### config.mk
export PLATFORM = ihp-sg13g2
export DESIGN_NAME = uart_mmio_responder
export DESIGN_NICKNAME = d
export VERILOG_FILES = /design/src/rtl/uart_mmio_responder.sv
export SDC_FILE = /design/constraint.sdc
export NUM_CORES = 1
export LEC_CHECK = 0
export BUFFER_PORTS_ARGS = -buffer_cell sg13g2_buf_4
export CORE_AREA = 20 20 107 152
export CTS_BUF_LIST = sg13g2_buf_16
export CTS_CLUSTER_DIAMETER = 60
export DETAILED_ROUTE_END_ITERATION = 6
export DIE_AREA = 0 0 127 172
export HOLD_SLACK_MARGIN = 0.02
export PLACE_DENSITY_LB_ADDON = 0.12
export SYNTH_ARGS = -nofsm -noshare
export SYNTH_HDL_FRONTEND = slang
export SYNTH_SLANG_ARGS = --single-unit
### constraint.sdc
create_clock -name Clock -period 1.2 [get_ports Clock]
set_input_delay 0.06 -clock Clock [delete_from_list [all_inputs] [get_ports Clock]]
set_output_delay 0.06 -clock Clock [all_outputs]
set_load 0.02 [all_outputs]
### src/rtl/uart_mmio_responder.sv
// MMIO slave for the UART window: status/data registers, TX holding register
// with valid/ready handshake, and a small RX FIFO with sticky overrun flags.
module uart_mmio_responder #(
  parameter int RX_DEPTH = 4,
  parameter int RX_AW    = 2
) (
  input  logic        Clock,
  input  logic        Reset,
  input  logic        RE,
  input  logic        WE,
  input  logic [7:0]  Addr,
  input  logic [31:0] WData,
  output logic [31:0] RData,
  output logic [7:0]  TxData,
  output logic        TxValid,
  input  logic        TxReady,
  input  logic [7:0]  RxData,
  input  logic        RxValid,
  output logic        RxReady
);

  localparam logic [5:0] OFF_TXSTAT = 6'h00;
  localparam logic [5:0] OFF_RXSTAT = 6'h01;
  localparam logic [5:0] OFF_TXDATA = 6'h02;
  localparam logic [5:0] OFF_RXDATA = 6'h03;
  localparam logic [5:0] OFF_STATUS = 6'h04;
  localparam logic [5:0] OFF_CLEAR  = 6'h05;

  logic [7:0]       mem [RX_DEPTH];
  logic [RX_AW-1:0] wptr;
  logic [RX_AW-1:0] rptr;
  logic [RX_AW:0]   count;
  logic             tx_ovr;
  logic             rx_ovr;

  logic [5:0]  off;
  logic        non_empty;
  logic        full;
  logic        pop;
  logic        push;
  logic        rx_drop;
  logic        hs;
  logic        tx_wr;
  logic        tx_accept;
  logic        tx_drop;
  logic        clr_wr;
  logic [31:0] rd_val;
  logic        unused_bits;

  assign unused_bits = ^{Addr[1:0], WData[31:8]};

  assign off       = Addr[7:2];
  assign non_empty = (count != '0);
  // count never exceeds RX_DEPTH, so its top bit alone marks full
  assign full      = count[RX_AW];
  assign pop       = RE && (off == OFF_RXDATA) && non_empty;
  assign push      = RxValid && (!full || pop);
  assign rx_drop   = RxValid && full && !pop;
  assign hs        = TxValid && TxReady;
  assign tx_wr     = WE && (off == OFF_TXDATA);
  assign tx_accept = tx_wr && (!TxValid || hs);
  assign tx_drop   = tx_wr && TxValid && !hs;
  assign clr_wr    = WE && (off == OFF_CLEAR);

  always_comb begin
    rd_val = '0;
    case (off)
      OFF_TXSTAT: rd_val[0] = ~TxValid;
      OFF_RXSTAT: rd_val[0] = non_empty;
      OFF_RXDATA: if (non_empty) rd_val[7:0] = mem[rptr];
      OFF_STATUS: begin
        rd_val[RX_AW:0] = count;
        rd_val[8]       = tx_ovr;
        rd_val[9]       = rx_ovr;
      end
      default:    rd_val = '0;
    endcase
  end

  always_ff @(posedge Clock) begin
    if (Reset && push) mem[wptr] <= RxData;
  end

  always_ff @(posedge Clock) begin
    if (!Reset) begin
      RData   <= '0;
      TxData  <= '0;
      TxValid <= 1'b0;
      RxReady <= 1'b0;
      wptr    <= '0;
      rptr    <= '0;
      count   <= '0;
      tx_ovr  <= 1'b0;
      rx_ovr  <= 1'b0;
    end else begin
      RxReady <= 1'b1;
      if (RE) RData <= rd_val;

      if (tx_accept) begin
        TxData  <= WData[7:0];
        TxValid <= 1'b1;
      end else if (hs) begin
        TxValid <= 1'b0;
      end

      if (push) wptr <= wptr + 1'b1;
      if (pop)  rptr <= rptr + 1'b1;
      if (push && !pop)      count <= count + 1'b1;
      else if (pop && !push) count <= count - 1'b1;

      // a new overrun on the clearing edge wins over the clear
      tx_ovr <= (tx_ovr && !(clr_wr && WData[0])) || tx_drop;
      rx_ovr <= (rx_ovr && !(clr_wr && WData[1])) || rx_drop;
    end
  end

endmodule
==> metrics, run 1 <==
status=complete, but fails checks; violated checks=fanout limit; Detail Route Metal4 WL=61 µm; Post-synth top cells=sg13g2_dfrbpq_1, sg13g2_mux2_1, sg13g2_buf_1; number of setup buffers added after CTS=0; master cell of the clock root buffer=sg13g2_buf_16; Hold Violations, Final=0; type of the setup path with the least slack=flop to flop; Hold Path Class=primary input to flop; critical path required time=1.29 ns; distinct cell type count of the synthesized netlist=30; Netlist Area Pre-Place=5450 µm²; Port Buf Inserts=47; Die ar.=between 20,000 and 25,000 µm²; crit path max fanout=7; element type at the critical path start=flop; instance count of the mapped netlist=255; DRC violation total after the first TritonRoute iteration=76; Antenna diodes=0; number of rows created at floorplan=34; post-route DRC violation count=0; clock tree from TritonCTS=done; number of nets in the layout=450; area grow syn2layout=38.0%; maximum resistive drop on vdd=7.33 mV; top-area cell type share of the netlist area=56.7%; Well Taps=0; mean instance size in the synthesized netlist=21.4 µm²; Top Ports=96; Detail Route Antenna Nets=0; Reg area=between 3000 and 4000 µm²; count of endpoints failing setup in the final report=0; global-route usage over all layers=6.43%; Critical Path End Type=flop; first-pass detailed-route iteration total=4; count of maximum capacitance violations=0; final standard cell utilization of the core=67.6%; cell family contributing the most delay on the critical path=simple AND/OR/NAND/NOR gates; buffer levels on the longest clock path=2; Final Skew=0.00624 ns; RD Place Congestion=0.500; worst-path cell with the longest stage delay=sg13g2_dfrbpq_1; YS warnings=1; Starting Density=49.0%; number of antenna violations at the first check in global routing=0; routed length on Metal2=5.85 mm; horizontal extent of the die=about 130 µm; Pleak=286 nW; Final Max Tran Viols=0; portion of the post-synthesis area used by sequential elements=between 50% and 60%; global-route wire length before repair=14.9 mm; Metal3 WL=between 3 and 4 mm; Period minus WS final=1.12 ns; Area contributors post-synth=sg13g2_dfrbpq_1, sg13g2_mux2_1, sg13g2_mux4_1, sg13g2_buf_1, sg13g2_a21oi_1; largest stage delay on the critical path=0.18 ns; max-fanout violation count=1; maximum number of pins on one net before global-route repair=17; post-CTS clock slew at the launch and capture registers of the worst setup and hold paths=0.02 ns; clock sink count=63; total number of vias=2,013; PostCTS Resize Cnt=0; post-DP HPWL=~7.5 mm; share of the clock period used by the worst path=between 90% and 100%; number of global-route vias before repair=roughly 2,200; number of buffers created by CTS=17; Buf/Inv on CP=2; achievable frequency=about 0.9 GHz; cells along the critical path=or3_1, nand4_1, buf_8, a21oi_2, buf_1, mux2_1; cell with the most instances after synthesis=sg13g2_dfrbpq_1; number of flip-flops and latches in the synthesized netlist=between 60 and 70; final-layout setup total negative slack=0 ns; dominant register cell in the synthesized netlist=sg13g2_dfrbpq_1; ratio of routed vias to standard cells=between 5 and 6; count of hold buffers inserted by post-cts repair=0; overall overflow remaining after global route=0; die height=172 µm; filler cell count in the final layout=between 500 and 600; share of post-route cells with drive strength above 1=between 10% and 20%; number of levels in the clock H-tree=4; detail-routed net length per standard cell=around 24 µm; Worst Tran Pin Value=0.264 ns; area of the core region=11,100 µm²; clock network latency to the later pin of the worst-skew pair=0.21 ns; relative max-transition margin=89.5%; Worst Path Arrival=1.21 ns; most area-hungry cell type in the Yosys netlist=sg13g2_dfrbpq_1; area of the multi-input gates=2040 µm²; unrepaired setup endpoints after global routing=false; post-detailed-routing wire length=9.58 mm; cell area power density=887 nW/µm²
## worst paths after layout
path	slack, ns	startpoint	end	cells past startpoint
worst max-delay path	0.08	count[2]	mem[1][7]	6
worst min-delay path	0.05	RxData[1]	mem[3][1]	2
worst min register to register	0.30	TxData[0]	TxData[0]	2
worst max register to register	0.08	count[2]	mem[1][7]	6
## cells by family (layout without fill, tap and decap cells)
group                  after synthesis  count (layout)  synth area share [%]
AND/OR/NAND/NOR                     64              64                  10.8
flip-flops                          63              63                  56.7
multiplexers                        51              51                  19.9
buffers and inverters               40              97                  5.60
AO/OA/AOI/OAI                       34              34                  6.49
other                                2              85                 0.267
XOR/XNOR                             1               1                 0.267
## cell type report
| type | count | area share [%] |
|---|---|---|
| clock buffers | 17 | 10.3 |
| flip-flops and latches | 63 | 41.1 |
| repair buffers | 72 | 12.7 |
| multi-input cells | 150 | 27.1 |
| clock inverters | 1 | 0.0725 |
| tie cells | 85 | 8.21 |
| inverters | 7 | 0.507 |
## per-stage QoR
| stage | hold WS, ns | setup WS [ns] | cells | instance area, µm² | power, mW |
|---|---|---|---|---|---|
| 3_3_place_gp | 0.266 | 0.0452 | 377 | 6740 | 3.89 |
| 4_1_cts | 0.0389 | 0.0739 | 395 | 7510 | 6.71 |
| 6_report | 0.0524 | 0.0843 | 395 | 7510 | 6.67 |
| 3_5_place_dp | 0.267 | 0.0491 | 377 | 6740 | 3.91 |
| 2_1_floorplan | 0.0922 | 0.116 | 338 | 6050 | 3.75 |
| 5_1_grt | 0.0271 | 0.0201 | 395 | 7510 | 6.86 |
## sequential cells by signal, summed over array words and instances (netlist names), named ones only
signal	cells
tx_ovr	1
wptr	2
TxValid	1
RxReady	1
TxData	8
rx_ovr	1
RData	10
mem	32
count	3
rptr	2
## report_power, final
group | switching, mW | internal, mW
Sequential | 0.104 | 3.29
Clock | 0.733 | 2.04
Combinational | 0.195 | 0.303
Total | 1.03 | 5.63
## placed cells by master, fill, tap and decap left out
| master | count |
|---|---|
| sg13g2_and2_1 | 11 |
| sg13g2_nand2_1 | 9 |
| sg13g2_tielo | 22 |
| sg13g2_a21o_1 | 2 |
| sg13g2_and3_1 | 1 |
| sg13g2_nand4_1 | 4 |
| sg13g2_tiehi | 63 |
| sg13g2_nor4_2 | 1 |
| sg13g2_a21oi_2 | 4 |
| sg13g2_nor2_1 | 13 |
| sg13g2_buf_4 | 48 |
| sg13g2_o21ai_1 | 7 |
| sg13g2_and4_1 | 1 |
| sg13g2_a21oi_1 | 12 |
| sg13g2_buf_1 | 18 |
| sg13g2_or2_1 | 6 |
| sg13g2_nand3_1 | 4 |
| sg13g2_mux2_1 | 43 |
| sg13g2_or4_1 | 1 |
| sg13g2_buf_2 | 1 |
| sg13g2_nand3b_1 | 2 |
| sg13g2_a22oi_1 | 9 |
| sg13g2_inv_1 | 8 |
| sg13g2_xnor2_1 | 1 |
| sg13g2_or3_1 | 1 |
| sg13g2_nor2b_1 | 4 |
| sg13g2_nand2b_1 | 4 |
| sg13g2_nor3_1 | 2 |
| sg13g2_dfrbpq_1 | 63 |
| sg13g2_buf_8 | 5 |
| sg13g2_buf_16 | 17 |
| sg13g2_mux4_1 | 8 |
## metal layers
layer / part of all wire [%] / track usage (%) / up-vias
Metal4: 0.64 / 0 / 0
Metal5: 0 / 0 / -
Metal1: - / - / 1134
Metal3: 38 / 8.85 / 18
Metal2: 61 / 18.1 / 861
Power figures use the tool's default switching activity.
==> run 2: changes to the inputs <==
--- a/config.mk
+++ b/config.mk
@@ -7,7 +7,7 @@
 export LEC_CHECK = 0
 export BUFFER_PORTS_ARGS = -buffer_cell sg13g2_buf_4
 export CORE_AREA = 20 20 107 152
-export CTS_BUF_LIST = sg13g2_buf_16
+export CTS_BUF_LIST = sg13g2_buf_4 sg13g2_buf_8
 export CTS_CLUSTER_DIAMETER = 60
 export DETAILED_ROUTE_END_ITERATION = 6
 export DIE_AREA = 0 0 127 172
==> metrics, run 2 (synthesis results as in run 1) <==
number of nets in the layout=around 470; number of rows created at floorplan=34; total number of vias=2,126; clock network latency to the later pin of the worst-skew pair=0.33 ns; overall overflow remaining after global route=0; cells along the critical path=or3_1, nand4_1, buf_8, a21oi_2, buf_1, mux2_1; cell area power density=735 nW/µm²; global-route usage over all layers=6.64%; commonest cells after routing, fill and taps aside=sg13g2_dfrbpq_1, sg13g2_tiehi, sg13g2_buf_4; Crit Reg-Reg Endpoint=mem[1][7]; Worst Tran Pin Value=0.277 ns; max-fanout violation count=1; Top Ports=96; post-route DRC violation count=0; largest stage delay on the critical path=0.18 ns; number of flip-flops under the largest register name=32; unrepaired setup endpoints after global routing=false; maximum resistive drop on vdd=slightly above 7 mV; status=complete, but fails checks; share of the clock period used by the worst path=between 90% and 100%; number of antenna violations at the first check in global routing=0; violated checks=fanout limit; final standard cell utilization of the core=67.6%; flop-to-flop setup slack=roughly 0.09 ns; achievable frequency=0.900 GHz; Pleak=~280 nW; clock sink count=between 60 and 70; detail-routed net length per standard cell=23.8 µm; beginning of the worst register-to-register path=count[2]; hold-critical path endpoint=RData[0]; type of the setup path with the least slack=flop to flop; post-DP HPWL=7.47 mm; Period minus WS final=roughly 1.1 ns; master cell of the clock root buffer=sg13g2_buf_4; worst-path cell with the longest stage delay=sg13g2_dfrbpq_1; number of global-route vias before repair=2,280; number of levels in the clock H-tree=4; Antenna diodes=0; Worst Path Arrival=1.33 ns; horizontal extent of the die=around 130 µm; buffer levels on the longest clock path=2; count of maximum capacitance violations=0; Reg area=~3000 µm²; first-pass detailed-route iteration total=5; maximum number of pins on one net before global-route repair=17; critical path required time=~1.4 ns; post-CTS clock slew at the launch and capture registers of the worst setup and hold paths=0.03 ns; Critical Path End Type=flop; post-detailed-routing wire length=around 9.9 mm; Hold Startpoint=Addr[4]; Die ar.=~22,000 µm²; Final Cell Area=~7500 µm²; share of post-route cells with drive strength above 1=18.2%; Final Skew=0.00356 ns; RD Place Congestion=0.500; Placed Cells=377; depth of the worst register-to-register path=6; number of setup buffers added after CTS=0; element type at the critical path start=flop; Port Buf Inserts=47; Place WS=0.0491 ns; Final Non-Filler Cells=roughly 420; die height=172 µm; crit path max fanout=7; relative max-transition margin=89.0%; final-layout setup total negative slack=0 ns; global-route wire length before repair=15.3 mm; DRC violation total after the first TritonRoute iteration=65; Worst Hold Slack=0.0600 ns; Hold Violations, Final=0; area grow syn2layout=37.9%; Detail Route Antenna Nets=0; Final Max Tran Viols=0; filler cell count in the final layout=507; Well Taps=0; largest registers=mem x32, RData x10, TxData x8; clock tree from TritonCTS=done; register with the most flip-flops=mem; crit path setup slack, layout=0.0892 ns; area of the multi-input gates=2040 µm²; Starting Density=roughly 50%; number of buffers created by CTS=17; count of endpoints failing setup in the final report=0; sum of internal, switching and leakage power=between 5 and 6 mW; Placement Cell Area=6740 µm²; area of the core region=approximately 11,000 µm²; number of cells on the worst hold path=4; Hold Path Class=primary input to flop; ratio of routed vias to standard cells=a little over 5
-- run 2: power breakdown --
| group | switching [mW] | internal (mW) |
|---|---|---|
| sequential | 0.105 | 3.28 |
| clock | 0.579 | 1.00 |
| combinational | 0.202 | 0.341 |
-- run 2: metal layers --
metal | vias to the layer above | part of all wire [%] | GRT usage [%] | routed length [µm]
Metal4 | 0 | 1.7 | 0 | 168
Metal2 | 923 | 60 | 19.0 | 5960
Metal1 | 1176 | - | - | -
Metal5 | - | 0 | 0 | 0
Metal3 | 27 | 38 | 8.85 | 3810
-- run 2: worst max-delay path by stage --
| stage | from | to |
|---|---|---|
| floorplan | count[0] | mem[1][0] |
| global placement | Addr[6] | count[1] |
| detailed placement | Addr[6] | flop |
| CTS | count[1] | mem[1][7] |
| global route | count[2] | mem[1][7] |
| finish | count[2] | mem[1][7] |
-- run 2: worst max-delay path, delay by kind of cell, from the launching register on --
kind	cells	cell delay [ns]
AO/OA/AOI/OAI	1	0.09
AND/OR/NAND/NOR	2	0.29
buffers and inverters	2	0.26
flip-flops	1	0.18
multiplexers	1	0.17
-- run 2: cell type report --
| class | count | share of cell area [%] |
|---|---|---|
| Sequential cell | 63 | 41.1 |
| Tie cell | 85 | 8.22 |
| Clock inverter | 1 | 0.0725 |
| Clock buffer | 17 | 5.22 |
| Multi-Input combinational cell | 150 | 27.2 |
| Timing Repair Buffer | 95 | 17.7 |
| Inverter | 7 | 0.507 |
-- run 2: repair_timing --
item                      CTS  global route
hold buffers               23             0
gates resized for setup     0             0
hold endpoints to repair   49             0
==> run 3: changes to the inputs <==
--- a/config.mk
+++ b/config.mk
@@ -6,11 +6,11 @@
 export NUM_CORES = 1
 export LEC_CHECK = 0
 export BUFFER_PORTS_ARGS = -buffer_cell sg13g2_buf_4
-export CORE_AREA = 20 20 107 152
+export CORE_AREA = 24 24 111 156
 export CTS_BUF_LIST = sg13g2_buf_4 sg13g2_buf_8
 export CTS_CLUSTER_DIAMETER = 60
 export DETAILED_ROUTE_END_ITERATION = 6
-export DIE_AREA = 0 0 127 172
+export DIE_AREA = 0 0 135 180
 export HOLD_SLACK_MARGIN = 0.02
 export PLACE_DENSITY_LB_ADDON = 0.12
 export SYNTH_ARGS = -nofsm -noshare
==> metrics, run 3 (synthesis results as in run 1) <==
count of maximum capacitance violations=0; largest registers=mem x32, RData x10, TxData x8; critical path required time=1.40 ns; most frequent cell on the critical path=sg13g2_dlygate4sd3_1; detail-routed net length per standard cell=roughly 25 µm; buffer levels on the longest clock path=2; number of setup buffers added after CTS=0; final-layout setup total negative slack=0 ns; unrepaired setup endpoints after global routing=false; DRC violation total after the first TritonRoute iteration=121; number of global-route vias before repair=2,294; register with the most flip-flops=mem; Die ar.=around 24,000 µm²; die height=approximately 180 µm; ratio of routed vias to standard cells=5.14; Hold Path Class=primary input to flop; number of buffers created by CTS=17; Well Taps=0; post-DP HPWL=7.78 mm; Starting Density=between 40% and 50%; relative max-transition margin=between 90% and 100%; Top Ports=between 90 and 100; maximum resistive drop on vdd=13.4 mV; Hold Violations, Final=0; max-fanout violation count=1; routed length on Metal2=6.06 mm; PostCTS Resize Cnt=0; master cell of the clock root buffer=sg13g2_buf_4; number of antenna violations at the first check in global routing=0; Final Skew=about 0.0020 ns; element type at the critical path start=primary input; clock sink count=63; cells along the critical path=dlygate4sd3_1, buf_4, buf_1, inv_1, nand4_1, dlygate4sd3_1, or2_1, a21oi_1; Detail Route Antenna Nets=0; Final Max Tran Viols=0; Pleak=about 280 nW; type of the setup path with the least slack=primary input to flop; overall overflow remaining after global route=0; Worst Path Arrival=1.34 ns; achievable frequency=between 0.8 and 0.9 GHz; Worst Tran Pin Value=0.244 ns; status=complete, but fails checks; crit path max fanout=5; Metal3 WL=4.21 mm; first-pass detailed-route iteration total=4; area of the core region=11,200 µm²; horizontal extent of the die=135 µm; post-route DRC violation count=0; largest stage delay on the critical path=0.42 ns; number of rows created at floorplan=34; clock tree from TritonCTS=done; worst-path cell with the longest stage delay=sg13g2_dlygate4sd3_1; clock network latency to the later pin of the worst-skew pair=0.33 ns; number of levels in the clock H-tree=4; count of endpoints failing setup in the final report=0; Port Buf Inserts=47; share of post-route cells with drive strength above 1=18.2%; global-route usage over all layers=6.03%; number of flip-flops under the largest register name=32; commonest cells after routing, fill and taps aside=sg13g2_dfrbpq_1, sg13g2_tiehi, sg13g2_buf_4; share of the clock period used by the worst path=about 94%; area grow syn2layout=38.2%; total number of vias=2,148; cell area power density=733 nW/µm²; Antenna diodes=0; number of nets in the layout=473; maximum number of pins on one net before global-route repair=17; Critical Path End Type=flop; RD Place Congestion=0.489; post-CTS clock slew at the launch and capture registers of the worst setup and hold paths=0.03 ns; Placement Cell Area=about 6700 µm²; Detail Route Metal4 WL=43 µm; post-detailed-routing wire length=10.3 mm; Final Cell Area=7530 µm²; Period minus WS final=roughly 1.1 ns; violated checks=fanout limit; global-route wire length before repair=15.8 mm
run 3: cell count changes in the layout (fill, tap and decap cells not counted):
cell	previous run	this run
sg13g2_buf_4	49	48
sg13g2_buf_8	21	22
sg13g2_buf_1	18	17
sg13g2_dlygate4sd3_1	23	24
run 3: worst paths after layout:
| path | to | depth (start not counted) | slack, ns | from |
|---|---|---|---|---|
| max | tx_ovr | 8 | 0.07 | Addr[2] |
| min | RData[0] | 4 | 0.05 | Addr[4] |
| max reg2reg | count[0] | 6 | 0.08 | count[0] |
| min reg2reg | TxData[0] | 2 | 0.29 | TxData[0] |
run 3: routing by layer:
layer / GRT usage (%) / share of wire (%) / up-vias
Metal5: 0 / 0 / -
Metal3: 8.92 / 41 / 11
Metal2: 15.8 / 59 / 961
Metal1: - / - / 1176
Metal4: 0 / 0.42 / 0
run 3: metrics by stage:
step / worst slack (ns) / power [mW] / util, % / hold WS, ns / cells
2_1_floorplan: 0.116 / 3.75 / - / 0.0922 / 338
3_3_place_gp: 0.0775 / 3.89 / 60.3 / 0.267 / 376
3_5_place_dp: 0.0724 / 3.91 / 60.3 / 0.266 / 376
4_1_cts: 0.0660 / 5.54 / 67.4 / 0.0401 / 418
5_1_grt: 0.0232 / 5.71 / 67.4 / 0.0561 / 418
6_report: 0.0662 / 5.51 / 67.4 / 0.0527 / 418
run 3: repair_timing:
item	CTS	global route
setup endpoints to repair	0	0
hold buffers	24	0
hold endpoints to repair	49	0
run 3: critical path: cells and delay by family:
family                 cells  cell delay (ns)
buffers and inverters      5             1.01
AND/OR/NAND/NOR            2             0.20
AO/OA/AOI/OAI              1             0.07
run 3: where the power goes:
part	switching [mW]	total [mW]	internal [mW]
Clock	0.574	1.58	1.00
Sequential	0.108	3.39	3.28
Combinational	0.200	0.543	0.342
run 3: area by class of cell:
cell class              count  area, µm²
clock buffers              17        392
clock inverters             1       5.44
fillers                   528       3640
inverters                   7       38.1
multi-input cells         150       2040
flip-flops and latches     63       3090
tie cells                  85        617
repair buffers             95       1350
